==> config.mk <==
export PLATFORM = ihp-sg13g2
export DESIGN_NAME = lcd_nibble_tx
export DESIGN_NICKNAME = d
export VERILOG_FILES = /design/src/rtl/lcd_nibble_tx.sv
export SDC_FILE = /design/constraint.sdc
export NUM_CORES = 1
export LEC_CHECK = 0
export ABC_CLOCK_PERIOD_IN_PS = 1600
export BUFFER_PORTS_ARGS = -buffer_cell sg13g2_buf_4
export CORE_MARGIN = 30
export CORE_UTILIZATION = 45
export DETAILED_ROUTE_END_ITERATION = 10
export PLACE_DENSITY = 0.76
export SETUP_SLACK_MARGIN = 0.15
export SKIP_CTS_REPAIR_TIMING = 1
export SLEW_MARGIN = 20
export SYNTH_ARGS = -nofsm -noshare
export SYNTH_HDL_FRONTEND = slang
export SYNTH_SLANG_ARGS = --single-unit
==> constraint.sdc <==
create_clock -name clk -period 1.6 [get_ports clk]
set_clock_uncertainty 0.2 [all_clocks]
set_input_delay 0 -clock clk [delete_from_list [all_inputs] [get_ports clk]]
set_output_delay 0 -clock clk [all_outputs]
set_load 0.02 [all_outputs]
==> src/rtl/lcd_nibble_tx.sv <==
// lcd_nibble_tx: sends bytes to an HD44780-style LCD over a 4-bit bus as two
// nibbles (high first), each framed by setup / E-high / gap timing, followed
// by a post-byte wait that is longer for the slow clear/home commands.
// Optional macro LCD_NIBBLE_TX_INIT_EN adds a power-up sequence that sends
// nibbles 0x3,0x3,0x3,0x2 (rs=0) before the block first becomes ready.
module lcd_nibble_tx #(
    parameter int unsigned SETUP_CYC     = 2,
    parameter int unsigned E_HIGH_CYC    = 4,
    parameter int unsigned GAP_CYC       = 3,
    parameter int unsigned CMD_WAIT_CYC  = 10,
    parameter int unsigned CLR_WAIT_CYC  = 50,
    parameter int unsigned INIT_WAIT_CYC = 20
) (
    input  logic       clk,
    input  logic       rst_n,
    input  logic       in_valid,
    input  logic       in_rs,
    input  logic [7:0] in_data,
    output logic       in_ready,
    output logic       lcd_rs,
    output logic [3:0] lcd_d,
    output logic       lcd_e,
    output logic       busy
);

    localparam int unsigned MAX_A = (SETUP_CYC > E_HIGH_CYC) ? SETUP_CYC : E_HIGH_CYC;
    localparam int unsigned MAX_B = (GAP_CYC > CMD_WAIT_CYC) ? GAP_CYC : CMD_WAIT_CYC;
    localparam int unsigned MAX_C = (CLR_WAIT_CYC > INIT_WAIT_CYC) ? CLR_WAIT_CYC : INIT_WAIT_CYC;
    localparam int unsigned MAX_AB = (MAX_A > MAX_B) ? MAX_A : MAX_B;
    localparam int unsigned MAX_P  = (MAX_AB > MAX_C) ? MAX_AB : MAX_C;
    localparam int unsigned CNT_W  = $clog2(MAX_P + 1);

    typedef enum logic [2:0] {
`ifdef LCD_NIBBLE_TX_INIT_EN
        S_INIT,
`endif
        S_IDLE,
        S_SETUP,
        S_EHIGH,
        S_GAP,
        S_WAIT
    } state_t;

`ifdef LCD_NIBBLE_TX_INIT_EN
    localparam state_t RESET_STATE = S_INIT;
`else
    localparam state_t RESET_STATE = S_IDLE;
`endif

    state_t             state, state_n;
    logic [CNT_W-1:0]   cnt, cnt_n;
    logic               rs_q, rs_n;
    logic [7:0]         data_q, data_n;
    logic [1:0]         nib, nib_n;
    logic               e_n, lrs_n;
    logic [3:0]         d_n;
    logic               slow_cmd;
`ifdef LCD_NIBBLE_TX_INIT_EN
    logic               init_q, init_n;
`endif

    assign in_ready = (state == S_IDLE);
    assign busy     = ~in_ready;
    assign slow_cmd = ~rs_q && (data_q == 8'h01 || data_q == 8'h02 || data_q == 8'h03);

    // State, counter, latched byte and registered LCD pins.
    always_ff @(posedge clk or negedge rst_n) begin
        if (!rst_n) begin
            state  <= RESET_STATE;
            cnt    <= '0;
            rs_q   <= 1'b0;
            data_q <= '0;
            nib    <= '0;
            lcd_e  <= 1'b0;
            lcd_rs <= 1'b0;
            lcd_d  <= '0;
`ifdef LCD_NIBBLE_TX_INIT_EN
            init_q <= 1'b0;
`endif
        end else begin
            state  <= state_n;
            cnt    <= cnt_n;
            rs_q   <= rs_n;
            data_q <= data_n;
            nib    <= nib_n;
            lcd_e  <= e_n;
            lcd_rs <= lrs_n;
            lcd_d  <= d_n;
`ifdef LCD_NIBBLE_TX_INIT_EN
            init_q <= init_n;
`endif
        end
    end

    // Next state, counter reload and next pin values; pins are computed from
    // the next state so that they change exactly on state boundaries.
    always_comb begin
        state_n = state;
        cnt_n   = (cnt != '0) ? cnt - CNT_W'(1) : cnt;
        rs_n    = rs_q;
        data_n  = data_q;
        nib_n   = nib;
        lrs_n   = lcd_rs;
        d_n     = lcd_d;
`ifdef LCD_NIBBLE_TX_INIT_EN
        init_n  = init_q;
`endif
        case (state)
`ifdef LCD_NIBBLE_TX_INIT_EN
            S_INIT: begin
                state_n = S_SETUP;
                init_n  = 1'b1;
                nib_n   = 2'd0;
                lrs_n   = 1'b0;
                d_n     = 4'h3;
                cnt_n   = CNT_W'(SETUP_CYC - 1);
            end
`endif
            S_IDLE: begin
                if (in_valid) begin
                    state_n = S_SETUP;
                    rs_n    = in_rs;
                    data_n  = in_data;
                    nib_n   = 2'd0;
                    lrs_n   = in_rs;
                    d_n     = in_data[7:4];
                    cnt_n   = CNT_W'(SETUP_CYC - 1);
                end
            end
            S_SETUP: begin
                if (cnt == '0) begin
                    state_n = S_EHIGH;
                    cnt_n   = CNT_W'(E_HIGH_CYC - 1);
                end
            end
            S_EHIGH: begin
                if (cnt == '0) begin
`ifdef LCD_NIBBLE_TX_INIT_EN
                    if (init_q) begin
                        state_n = S_WAIT;
                        cnt_n   = CNT_W'(INIT_WAIT_CYC - 1);
                    end else
`endif
                    if (nib == 2'd0) begin
                        state_n = S_GAP;
                        cnt_n   = CNT_W'(GAP_CYC - 1);
                    end else begin
                        state_n = S_WAIT;
                        cnt_n   = slow_cmd ? CNT_W'(CLR_WAIT_CYC - 1) : CNT_W'(CMD_WAIT_CYC - 1);
                    end
                end
            end
            S_GAP: begin
                if (cnt == '0) begin
                    state_n = S_SETUP;
                    nib_n   = 2'd1;
                    d_n     = data_q[3:0];
                    cnt_n   = CNT_W'(SETUP_CYC - 1);
                end
            end
            S_WAIT: begin
                if (cnt == '0) begin
                    state_n = S_IDLE;
`ifdef LCD_NIBBLE_TX_INIT_EN
                    // init nibbles reuse SETUP/EHIGH/WAIT, looping until the 4th
                    if (init_q) begin
                        if (nib != 2'd3) begin
                            state_n = S_SETUP;
                            nib_n   = nib + 2'd1;
                            d_n     = (nib == 2'd2) ? 4'h2 : 4'h3;
                            cnt_n   = CNT_W'(SETUP_CYC - 1);
                        end else begin
                            init_n  = 1'b0;
                        end
                    end
`endif
                end
            end
            default: state_n = RESET_STATE;
        endcase
        e_n = (state_n == S_EHIGH);
    end

endmodule

==> ihp-sg13g2_excerpts/config.mk <==
# Some lines of ihp-sg13g2/config.mk
# A value set with ?= is a default, which the design's own settings replace.
export DONT_USE_CELLS += \
sg13g2_lgcp_1 \
sg13g2_sighold \
sg13g2_slgcp_1 \
sg13g2_dfrbp_2
export IO_PLACER_V ?= Metal2
export IO_PLACER_H ?= Metal3
export CORE_MARGIN ?= 17.5
export PLACE_DENSITY ?= 0.65
export MIN_ROUTING_LAYER    ?= Metal2
export MAX_ROUTING_LAYER    ?= Metal5
==> ihp-sg13g2_excerpts/tech.lef <==
# Some lines of ihp-sg13g2/lef/sg13g2_tech.lef
LAYER Metal1
  TYPE ROUTING ;
  DIRECTION HORIZONTAL ;
  PITCH 0.42 ;
  WIDTH 0.16 ;
END Metal1
LAYER Metal2
  TYPE ROUTING ;
  DIRECTION VERTICAL ;
  PITCH 0.48 ;
  WIDTH 0.20 ;
END Metal2
LAYER Metal3
  TYPE ROUTING ;
  DIRECTION HORIZONTAL ;
  PITCH 0.42 ;
  WIDTH 0.20 ;
END Metal3
LAYER Metal4
  TYPE ROUTING ;
  DIRECTION VERTICAL ;
  PITCH 0.48 ;
  WIDTH 0.20 ;
END Metal4
LAYER Metal5
  TYPE ROUTING ;
  DIRECTION HORIZONTAL ;
  PITCH 0.42 ;
  WIDTH 0.20 ;
END Metal5
# Some lines of ihp-sg13g2/lef/sg13g2_stdcell.lef
SITE CoreSite
  CLASS CORE ;
  SIZE 0.48 BY 3.78 ;
END CoreSite
==> ihp-sg13g2_excerpts/setRC.tcl <==
# Some lines of ihp-sg13g2/setRC.tcl
# kohm/um and pF/um, for estimates until the routed wires are extracted.
set_layer_rc -layer Metal2 -resistance 2.53519E-03 -capacitance 1.69121E-04
set_layer_rc -layer Metal3 -resistance 1.54329E-03 -capacitance 1.82832E-04
set_layer_rc -layer Metal4 -resistance 6.31424E-04 -capacitance 1.66454E-04
set_layer_rc -layer Metal5 -resistance 6.84051E-04 -capacitance 8.57431E-05
set_wire_rc -signal -resistance 2.07259E-03 -capacitance 1.73072E-04
set_wire_rc -clock -resistance 2.48603E-03 -capacitance 1.44812E-04
==> ihp-sg13g2_excerpts/cells.lib <==
/* An excerpt, not the whole library; the values are those that the flow read. It holds, for a
   selection of cell families, the type with the most total area after synthesis of the first run.
   It also covers part of the worst setup path after synthesis of the first run. Delay tables are
   given for some arcs of that path, cut to the rows and columns near its slews and loads. Where
   several tables fit an arc's edges, the slowest sets its delay; tables that set no delay on this
   path are left out. Further tables are examples, with their first few index points only. Other
   cells, attributes and tables are omitted. */
/* ihp-sg13g2/lib/sg13g2_stdcell_typ_1p20V_25C.lib */
library (sg13g2_stdcell_typ_1p20V_25C) {
  delay_model : table_lookup;
  capacitive_load_unit (1,pf);
  leakage_power_unit : "1pW";
  time_unit : "1ns";
  voltage_unit : "1V";
  input_threshold_pct_fall : 50;
  input_threshold_pct_rise : 50;
  nom_temperature : 25;
  nom_voltage : 1.2;
  output_threshold_pct_fall : 50;
  output_threshold_pct_rise : 50;
  slew_lower_threshold_pct_fall : 20;
  slew_lower_threshold_pct_rise : 20;
  slew_upper_threshold_pct_fall : 80;
  slew_upper_threshold_pct_rise : 80;
  operating_conditions (sg13g2_stdcell_typ_1p20V_25C) {
    process : 1;
    temperature : 25;
    voltage : 1.2;
  }
  lu_table_template (TIMING_DELAY_7x7ds1) {
    variable_1 : input_net_transition;
    variable_2 : total_output_net_capacitance;
  }
  power_lut_template (passive_POWER_7x1ds1) {
    variable_1 : input_transition_time;
  }
  cell (sg13g2_a221oi_1) {
    area : 14.5152;
    pin (Y) {
      direction : "output";
      function : "!((A1*A2)+(B1*B2)+C1)";
      max_capacitance : 0.3;
      timing () {
        related_pin : "B1";
        timing_sense : negative_unate;
        timing_type : combinational;
        when : "(A1 * !A2 * B2 * !C1)";
        cell_rise (TIMING_DELAY_7x7ds1) {
          index_1 ("0.0186, 0.0966");
          index_2 ("0.001, 0.0234");
          values ( \
            "0.0954356, 0.296232", \
            "0.122105, 0.32595" \
          );
        }
      }
    }
    pin (A1) {
      direction : "input";
      capacitance : 0.00296655;
    }
    pin (A2) {
      direction : "input";
      capacitance : 0.00300247;
    }
    pin (B1) {
      direction : "input";
      capacitance : 0.00292453;
    }
    pin (B2) {
      direction : "input";
      capacitance : 0.00302059;
    }
    pin (C1) {
      direction : "input";
      capacitance : 0.0028559;
    }
  }
  cell (sg13g2_buf_4) {
    area : 14.5152;
    pin (X) {
      direction : "output";
      function : "A";
      max_capacitance : 1.2;
      timing () {
        related_pin : "A";
        timing_sense : positive_unate;
        timing_type : combinational;
        cell_fall (TIMING_DELAY_7x7ds1) {
          index_1 ("0.0186, 0.0966");
          index_2 ("0.001, 0.0936");
          values ( \
            "0.0624446, 0.126646", \
            "0.0998451, 0.165055" \
          );
        }
      }
    }
    pin (A) {
      direction : "input";
      capacitance : 0.00370215;
    }
  }
  cell (sg13g2_dfrbpq_1) {
    area : 48.9888;
    cell_leakage_power : 510.516;
    pin (Q) {
      direction : "output";
      function : "IQ";
      max_capacitance : 0.3;
      timing () {
        related_pin : "CLK";
        timing_sense : non_unate;
        timing_type : rising_edge;
        cell_fall (TIMING_DELAY_7x7ds1) {
          index_1 ("0.0186, 0.0966");
          index_2 ("0.001, 0.0234");
          values ( \
            "0.154285, 0.209118", \
            "0.191894, 0.246853" \
          );
        }
      }
    }
    pin (CLK) {
      direction : "input";
      capacitance : 0.00276968;
      internal_power () {
        rise_power (passive_POWER_7x1ds1) {
          index_1 ("0.0186, 0.0966");
          values ( \
            "0.0110468, 0.0106605" \
          );
        }
      }
    }
    pin (D) {
      direction : "input";
      capacitance : 0.00141962;
    }
    pin (RESET_B) {
      direction : "input";
      capacitance : 0.00508666;
    }
    ff (IQ,IQN) {
      clear : "RESET_B'";
      clocked_on : "CLK";
      next_state : "D";
    }
  }
  cell (sg13g2_mux2_1) {
    area : 18.144;
    cell_leakage_power : 246.339;
    pin (X) {
      direction : "output";
      function : "(!S*A0)+(S*A1)";
      max_capacitance : 0.3;
    }
    pin (A0) {
      direction : "input";
      capacitance : 0.00278055;
    }
    pin (A1) {
      direction : "input";
      capacitance : 0.00288461;
    }
    pin (S) {
      direction : "input";
      capacitance : 0.00505031;
    }
  }
  cell (sg13g2_nand3_1) {
    area : 9.072;
    cell_leakage_power : 87.1848;
    pin (Y) {
      direction : "output";
      function : "!(A*B*C)";
      max_capacitance : 0.3;
    }
    pin (A) {
      direction : "input";
      capacitance : 0.00287977;
    }
    pin (B) {
      direction : "input";
      capacitance : 0.00300949;
    }
    pin (C) {
      direction : "input";
      capacitance : 0.00297917;
    }
  }
  cell (sg13g2_nor2_1) {
    area : 7.2576;
    cell_leakage_power : 82.9235;
    pin (Y) {
      direction : "output";
      function : "!(A+B)";
      max_capacitance : 0.3;
    }
    pin (A) {
      direction : "input";
      capacitance : 0.00304068;
    }
    pin (B) {
      direction : "input";
      capacitance : 0.00291906;
    }
  }
  cell (sg13g2_nor4_2) {
    area : 21.7728;
    pin (Y) {
      direction : "output";
      function : "!(A+B+C+D)";
      max_capacitance : 0.6;
      timing () {
        related_pin : "B";
        timing_sense : negative_unate;
        timing_type : combinational;
        cell_rise (TIMING_DELAY_7x7ds1) {
          index_1 ("0.0186, 0.0966");
          index_2 ("0.001, 0.0468");
          values ( \
            "0.106402, 0.381209", \
            "0.131772, 0.407908" \
          );
        }
      }
    }
    pin (A) {
      direction : "input";
      capacitance : 0.00575888;
    }
    pin (B) {
      direction : "input";
      capacitance : 0.00571716;
    }
    pin (C) {
      direction : "input";
      capacitance : 0.00567206;
    }
    pin (D) {
      direction : "input";
      capacitance : 0.00553397;
    }
  }
  cell (sg13g2_o21ai_1) {
    area : 9.072;
    cell_leakage_power : 126.64;
    pin (Y) {
      direction : "output";
      function : "!((A1+A2)*B1)";
      max_capacitance : 0.3;
    }
    pin (A1) {
      direction : "input";
      capacitance : 0.00337155;
    }
    pin (A2) {
      direction : "input";
      capacitance : 0.0033406;
    }
    pin (B1) {
      direction : "input";
      capacitance : 0.00320963;
    }
  }
  cell (sg13g2_or4_1) {
    area : 14.5152;
    pin (X) {
      direction : "output";
      function : "(A+B+C+D)";
      max_capacitance : 0.3;
      timing () {
        related_pin : "A";
        timing_sense : positive_unate;
        timing_type : combinational;
        cell_fall (TIMING_DELAY_7x7ds1) {
          index_1 ("0.0186, 0.0966, 0.174");
          index_2 ("0.001, 0.0234");
          values ( \
            "0.186325, 0.273292", \
            "0.21251, 0.299456", \
            "0.231399, 0.318971" \
          );
        }
      }
    }
    pin (A) {
      direction : "input";
      capacitance : 0.00258785;
    }
    pin (B) {
      direction : "input";
      capacitance : 0.00249715;
    }
    pin (C) {
      direction : "input";
      capacitance : 0.00246439;
    }
    pin (D) {
      direction : "input";
      capacitance : 0.00238229;
    }
  }
}
After elaboration in Yosys (flattened, before gate mapping). Index checks and enable logic that the tools add are counted.

Bits of input ports: 12. Flip-flop bits (word level): 25. Logic and storage cells: 51. Output and inout bits: 8.

Equal/unequal tests: 10. Add/subtract/negate cells: 1. Reduce and logical (&&, ||, !) cells: 10. Multiplexer cells: 21. Bitwise logic cells: 2.

Operators by type and width (count): 2-to-1 mux 6 bit (7); case mux 6 bit (4 select lines) (1); 2-to-1 mux 3 bit (6); equality test 8 x 2 -> 1 bit, second input constant (2); case mux 3 bit (5 select lines) (1); equality test 3 x 2 -> 1 bit, second input constant (3); equality test 8 x 1 -> 1 bit, second input constant (1); 2-to-1 mux 4 bit (2); case mux 4 bit (2 select lines) (1); logical NOT 6 bit (1); nonzero test 6 bit (1); subtractor 6 x 1 -> 6 bit, second input constant (1); 2-to-1 mux 2 bit (2); != test 2 bit, second input constant (2); case mux 2 bit (2 select lines) (1); equality test 3 x 1 -> 1 bit, second input constant (1); equality test 3 bit, second input constant (1); logical NOT 3 bit (1); AND reduction 3 bit (1); logical NOT 2 bit (1); logical OR 1 bit (2); inverter 1 bit (2); AND reduction 2 bit (1); nonzero test 2 bit (1); logical AND 1 bit (1).

Logic depth before layout (Yosys ltp). Gate-level depths: netlist of the first run.

Depth in word-level cells: 8. Depth in mapped cells: 6. Depth with buffers taken out: 4.

Worst setup path after synthesis of the first run. No wires, ideal clock.

Path type: reg2reg. Start point: reg cnt[0]. End point: reg lcd_d[0]. Stages on the path, launching flop included: 6. Data arrival time: 0.927 ns. Setup time: 0.138 ns. Required time: 1.262 ns. Slack: 0.335 ns. Clock period less this slack: 1.265 ns. Buffers on the path: 1. Cells stage by stage: dfrbpq_1 > or4_1 > buf_4 > nor4_2 > nor2_1 > a221oi_1.

Word-level cells in the longest chain between the ends: 3.

Ends and longest elaborated chain: start: declaration (RTL line 51) `logic [CNT_W-1:0] cnt, cnt_n;`; start signal: assignment (RTL line 82) `cnt <= cnt_n;`; logical NOT 6 bit (RTL line 154) `if (cnt == '0) begin`; != test 2 bit (no line); AND reduction 3 bit (no line); end signal: assignment (RTL line 88) `lcd_d <= d_n;`; end: declaration (RTL line 21) `output logic [3:0] lcd_d,`.

Every way passes these cells. A chain may end at the register's enable or synchronous reset.

Worst setup path in the final report of the first run.
Start point: reg cnt[1]. End point: reg lcd_d[0].

Same word-level chain as after synthesis.

Cells and area after synthesis of the first run, for the excerpt's cell types.
Instances and area: dfrbpq_1 (count 24, total area 1175.7 um^2); mux2_1 (count 5, total area 90.7 um^2); o21ai_1 (count 10, total area 90.7 um^2); nor2_1 (count 9, total area 65.3 um^2); nand3_1 (count 7, total area 63.5 um^2); a221oi_1 (count 4, total area 58.1 um^2); nor4_2 (count 1, total area 21.8 um^2); buf_4 (count 1, total area 14.5 um^2); or4_1 (count 1, total area 14.5 um^2); types not in the excerpt (19) (count 51, total area 444.5 um^2); all cells (count 113, total area 2039.3 um^2).

Cell delays on the worst setup path before layout of the first run. No wires, ideal clock.

Path type: reg2reg. Clock arrival at the launching flip-flop: 0.0000 ns.

Arc by arc: dfrbpq_1 (timing arc CLK -> Q, edges rise -> fall, input transition 0.0000 ns, load 0.0172 pF, cell delay 0.1848 ns); or4_1 (timing arc A -> X, edges fall -> fall, input transition 0.0608 ns, load 0.0036 pF, cell delay 0.2104 ns); buf_4 (timing arc A -> X, edges fall -> fall, input transition 0.0438 ns, load 0.0223 pF, cell delay 0.0894 ns); nor4_2 (timing arc B -> Y, edges fall -> rise, input transition 0.0326 ns, load 0.0179 pF, cell delay 0.2124 ns); nor2_1 (timing arc B -> Y, edges rise -> fall, input transition 0.2127 ns, load 0.0117 pF, cell delay 0.1102 ns); a221oi_1 (timing arc B1 -> Y, edges fall -> rise, input transition 0.0791 ns, load 0.0014 pF, cell delay 0.1198 ns).

Data arrival time: 0.9271 ns. Required time: 1.2620 ns. Slack: 0.3350 ns.

==> results.md, run 1 <==
* Tmin final at 1357 ps
* CTS Buffer Depth at 2
* N_taps at 0
* Vias in the first global route at 911
* Die X at 127.3 µm
* Via density at 6.148
* H-tree levels at 2
* Clock transition at the registers of the reported paths at 60 ps
* Fmax at 737.1 MHz
* DRT iter0 DRCs at 72
* Initial antenna violation count at 0
* Total gr overflow at 0
* Post-detail-place hpwl at 2.962 mm
* Fin crit share at 84.79%
* Worst-margin pin slew at 242.4 ps
* CP startpoint: cnt[1]
* Required @ worst endpoint at 1470 ps
* Startpoint type of the worst setup path: flop
* Total number of vias at 916
* Die height at 127.3 µm
* GRT Util Overall at 3.375%
* WL final at 3.889 mm
* # IOs at 20
* Post-DR wirelength/cell at 26.10 µm
* VDD IR max at 2.142 mV
* Starting density of the core at 47.57%
* Distinct cell type count after synthesis at 28
* # DRC at 0
* Share of layout cells above drive strength 1 at 20.13%
* CP arrival at 1230 ps
* Final Non-Filler Cells at 149
* Rows at 17
* CP Cell Sequence: or4_1, nor4_2, buf_1, a221oi_1
* Critical path endpoint: lcd_d[0]
* I/O Buffers at 19
* Fin. max-slew vios at 0
* Reg2Reg Depth at 4
* YS warnings at 1
* Pre-antenna DRT Iters at 4
* TritonCTS buffer count at 5
* Fin nets at 163
* Post-Syn Nets at 125
* Pins over their fanout limit at 0
* Endpoints failing setup at 0
* Area Overhead vs Synth at 24.91%
* Reg2reg setup slack at 240 ps
* Dpl cells at 133
* Ys flop type: dfrbpq_1
* Antenna cell count at 0
* CTS tree: done
* Setup TNS at 0 ps
* Core Area at 4287 µm²
* Syn_area_per_cell at 18.05 µm²
* Worst flop-to-flop path endpoint: lcd_d[0]
* Cells after Synth at 113
* Sequential share of the synthesized area at 57.65%
* Cell Pwr Density at 386.0 nW/µm²
* Routability cong. at 0.4992
* Largest net degree at the start of global routing at 9
* Max-cap violations at 0
* Skew-Pair Late Insertion Delay at 200 ps
* RSZ-0062 raised after global routing: false
* Worst R2R Start: cnt[1]
* Number of failing hold endpoints at the final stage at 0
* Clock root buffer: buf_2
* Worst path max stage delay at 300 ps
* CP Class: reg -> reg
* First-pass GRT wire length at 5.983 mm
* Tightest Hold Check Type: reg -> reg
* Leakage at 124.0 nW
* CP Max Fanout at 5
* Post-Syn Area at 2039 µm²
* Die area at 16210 µm²
* Status: complete, no violations
* Antenna Violating Nets Remaining at 0
* Fill cells at 227
* Kind of end point of the critical path: flop
* Slowest CP cell: or4_1
* Flops & latches, synth at 24
* CTS sink count at 24
* Headroom to the max-slew limit at 90.33%
==> cell usage in the layout (no fill, tap or decap), types with 2 or more instances in the layout <==
master and instances:
nor2b_1 2, nor2_2 2, nand4_1 2, a21oi_1 6, inv_1 11, a21o_1 2, dlygate4sd3_1 11, buf_1 4
nand3_1 7, or2_1 2, nor3_1 3, xor2_1 2, buf_4 19, dfrbpq_1 24, a221oi_1 4, mux2_1 5
nand2_1 7, and2_1 2, nor2_1 8, buf_2 7, o21ai_1 10
==> report_power, final <==
group	internal (mW)	switching, mW
logic	0.0284	0.0141
registers	0.762	0
clock network	0.0626	0.116
==> flip-flops by register name, indices dropped and copies added, names as in the netlist <==
register / count
state: 3
nib: 1
rs_q: 1
cnt: 6
lcd_d: 4
data_q: 8
lcd_e: 1
==> cells by family after synthesis <==
logic type	count (synthesis)	share of synthesized area (%)
buffers and inverters	16	5.071
XOR/XNOR	3	2.135
AND/OR/NAND/NOR	42	18.95
AO/OA/AOI/OAI	23	11.74
flip-flops	24	57.65
multiplexers	5	4.448
==> cell type report <==
cell class	count	area [µm²]	area share (%)
multi-input cells	73	763.9	29.99
repair buffers	36	502.6	19.73
inverters	11	59.88	2.350
clock buffers	5	45.36	1.781
flip-flops and latches	24	1176	46.15
==> routing by layer <==
layer	track usage, %	wire length (µm)	share of wire (%)	vias to the layer above
Metal5	0	0	0	-
Metal4	0.05726	107	2.8	0
Metal3	5.568	1678	43	26
Metal2	8.159	2102	54	408
Metal1	-	-	-	482
==> worst max-delay path: cells and delay by family (launching register included) <==
kind / cells / cell delay [ps]
AND/OR/NAND/NOR: 2 / 510
flip-flops: 1 / 230
buffers and inverters: 1 / 180
AO/OA/AOI/OAI: 1 / 110
==> cell usage after synthesis, drive strengths merged, types with 3 or more instances <==
library cell / count / share of area (%)
buf: 5 / 2.1
inv: 11 / 2.9
nor2: 10 / 3.7
dfrbpq: 24 / 58
or2: 3 / 1.4
mux2: 5 / 4.4
a221oi: 4 / 2.8
nand2: 7 / 2.5
o21ai: 10 / 4.4
nor3: 3 / 1.3
nand3: 7 / 3.1
a21oi: 6 / 2.7
==> worst min path at each step <==
| stage | from | end | slack, ps | cells past startpoint |
|---|---|---|---|---|
| floorplan | rst_n | cnt[0] | -100 | 0 |
| global placement | in_data[3] | data_q[3] | -40 | 3 |
| detailed placement | in_data[1] | data_q[1] | -40 | 3 |
| CTS | in_data[1] | data_q[1] | -260 | 3 |
| global route | in_data[0] | data_q[0] | 120 | 4 |
| finish | lcd_d[3] | lcd_d[3] | 110 | 2 |
==> per-stage QoR <==
step / instance area [µm²] / setup WS [ps] / util, % / hold WS, ps / total power, mW
2_1_floorplan: 2039 / 335.0 / - / -104.4 / 0.7771
3_3_place_gp: 2319 / 290.4 / 54.08 / -37.50 / 0.8010
3_5_place_dp: 2319 / 243.5 / 54.08 / -35.59 / 0.8012
4_1_cts: 2364 / 192.5 / 55.14 / -255.3 / 0.9719
5_1_grt: 2547 / 154.5 / 59.42 / 124.7 / 1.010
6_report: 2547 / 243.4 / 59.42 / 113.9 / 0.9833
Power figures use the tool's default switching activity.
==> inputs of run 2 (changes only) <==
--- a/config.mk
+++ b/config.mk
@@ -5,12 +5,12 @@
 export SDC_FILE = /design/constraint.sdc
 export NUM_CORES = 1
 export LEC_CHECK = 0
-export ABC_CLOCK_PERIOD_IN_PS = 1600
+export ABC_CLOCK_PERIOD_IN_PS = 1200
 export BUFFER_PORTS_ARGS = -buffer_cell sg13g2_buf_4
 export CORE_MARGIN = 30
 export CORE_UTILIZATION = 45
 export DETAILED_ROUTE_END_ITERATION = 10
-export PLACE_DENSITY = 0.76
+export PLACE_DENSITY = 0.79
 export SETUP_SLACK_MARGIN = 0.15
 export SKIP_CTS_REPAIR_TIMING = 1
 export SLEW_MARGIN = 20
==> constraint.sdc (replaced) <==
create_clock -name clk -period 1.2 [get_ports clk]
set_clock_uncertainty 0.2 [all_clocks]
set_input_delay 0 -clock clk [delete_from_list [all_inputs] [get_ports clk]]
set_output_delay 0 -clock clk [all_outputs]
set_load 0.02 [all_outputs]
==> results.md, run 2 (synthesized netlist as in run 1, its figures left out) <==
* Status: finished, violations left
* Violated checks: negative hold slack, negative setup slack
* RSZ-0062 raised after global routing: true
* Endpoints failing setup at 4 (+4)
* Most common cell after layout, fill and taps aside: buf_1
* Pins over their fanout limit at 0 (unchanged)
* VDD IR max at 3.892 mV (+82%)
* I/O Buffers at 19 (unchanged)
* Pre-antenna DRT Iters at 4 (unchanged)
* Antenna Violating Nets Remaining at 0 (unchanged)
* GRT Util Overall at 3.382% (+0.0063 points)
* Tmin final at 1226 ps (-130.8 ps)
* Starting density of the core at 47.57% (unchanged)
* DRT iter0 DRCs at 64 (-11%)
* Pre-CTS setup slack at -10.20 ps (-253.7 ps)
* Leakage at 117.2 nW (-5.5%)
* H-tree levels at 2 (unchanged)
* Crit path max-delay family: simple AND/OR/NAND/NOR gates
* TritonCTS buffer count at 5 (unchanged)
* Number of failing hold endpoints at the final stage at 1 (+1)
* Crit path depth at 5 (+1)
* Cell Pwr Density at 494.1 nW/µm² (+28%)
* Die X at 127.3 µm (unchanged)
* Top reg by flops: data_q
* Rows at 17 (unchanged)
* Buf/Inv on CP at 1 (unchanged)
* Worst-margin pin slew at 231.5 ps (-10.87 ps)
* Fill cells at 208 (-8.4%)
* Worst path max stage delay at 250 ps (-50 ps)
* Core Area at 4287 µm² (unchanged)
* Total gr overflow at 0 (unchanged)
* Initial antenna violation count at 0 (unchanged)
* Vias in the first global route at 951 (+4.4%)
* First-pass GRT wire length at 6.004 mm (+0.35%)
* Most frequent cells in the layout: buf_1, dfrbpq_1, buf_4
* Share of layout cells above drive strength 1 at 24.71% (+4.6 points)
* Startpoint type of the worst setup path: flop
* Setup ws final at -25.85 ps (-269.2 ps)
* Post-detail-place hpwl at 2.986 mm (+0.81%)
* Antenna cell count at 0 (unchanged)
* Max-cap violations at 0 (unchanged)
* Routability cong. at 0.4982 (-0.20%)
* Reg2Reg Depth at 5 (+1)
* Fin nets at 181 (+11%)
* Headroom to the max-slew limit at 90.77% (+0.43 points)
* CTS Buffer Depth at 2 (unchanged)
* Area Overhead vs Synth at 34.07%
* WHS Path Cells at 5 (+3)
* Slowest CP cell: or4_1
* Largest net degree at the start of global routing at 9 (unchanged)
* Tightest Hold Check Type: in -> reg
* Total number of vias at 1033 (+13%)
* Max reg flops at 8 (unchanged)
* Clock root buffer: buf_2
* CP Class: reg -> reg
* CP arrival at 1120 ps (-110 ps)
* N_taps at 0 (unchanged)
* WHS at -22.00 ps (-135.9 ps)
* Via density at 6.076 (-1.2%)
* CTS tree: done
* Clock transition at the registers of the reported paths at 80 ps (+20 ps)
* CP Cell Sequence: or4_1, buf_2, or2_2, o21ai_1, a21oi_1
* Die height at 127.3 µm (unchanged)
* CP Max Fanout at 7 (+2)
* Die area at 16210 µm² (unchanged)
* Fmax at 815.8 MHz (+11%)
* Fin. max-slew vios at 0 (unchanged)
* Largest regs: data_q: 8 flops, cnt: 6 flops, lcd_d: 4 flops
* Kind of end point of the critical path: flop
* Post-DR wirelength/cell at 25.18 µm (-3.5%)
* Fin crit share at 102.2% (+17 points)
* Required @ worst endpoint at 1100 ps (-370 ps)
* PnR Total Power at 1.351 mW (+37%)
* Skew-Pair Late Insertion Delay at 210 ps (about the same)
* WL final at 4.280 mm (+10%)
* # IOs at 20 (unchanged)
* # DRC at 0 (unchanged)
* CTS sink count at 24 (unchanged)
-- run 2: cell types whose count changed in the layout (fill, tap and decap cells not counted), moves of 2 or more --
cell | previous run | this run
buf_1 | 4 | 23
buf_2 | 7 | 10
dfrbpq_1 | 24 | 22
dfrbpq_2 | 0 | 2
nor3_1 | 3 | 1
nor3_2 | 0 | 2
-- run 2: final cells by class --
class / count / area (µm²) / share of cell area, %
Sequential cell: 24 / 1179 / 43.13
Multi-Input combinational cell: 73 / 798.3 / 29.20
Timing Repair Buffer: 54 / 629.6 / 23.03
Clock buffer: 8 / 67.13 / 2.455
Inverter: 11 / 59.88 / 2.190
-- run 2: worst register-to-register path: stages (launching register included) --
cell and delay, ps:
dfrbpq_1 200, or4_1 250, buf_2 110, or2_2 170
o21ai_1 120, a21oi_1 70
-- run 2: through the flow --
stage	hold WS [ps]	TNS [ps]	area [µm²]	utilization, %	instances
floorplan	-104.4	0	2072	-	113
global placement	-39.80	0	2413	56.28	145
detailed placement	-34.28	-14.92	2413	56.28	145
CTS	-255.8	-36.19	2480	57.85	153
global route	-30.02	-636.7	2734	63.77	170
finish	-22.00	-58.81	2734	63.77	170
-- run 2: power by group --
part	switching, mW	total, mW	internal [mW]
clock network	0.168	0.280	0.111
registers	0	1.02	1.02
logic	0.0193	0.0559	0.0366
-- run 2: per-layer routing --
layer	vias to the layer above	part of all wire [%]	track usage [%]	wire length (µm)
Metal5	-	0	0	0
Metal4	0	2.7	0	115
Metal3	22	43	5.835	1841
Metal2	485	54	7.902	2323
Metal1	526	-	-	-
-- run 2: path summary, 6_finish.rpt --
path | endpoint | slack, ps | start
setup / recovery | state[0] | -30 | cnt[1]
max in group asynchronous | cnt[3] | 330 | rst_n
hold / removal | state[0] | -20 | in_valid
setup reg to reg | state[0] | -30 | cnt[1]
min in group asynchronous | data_q[1] | 170 | rst_n
hold reg to reg | state[0] | 110 | state[2]
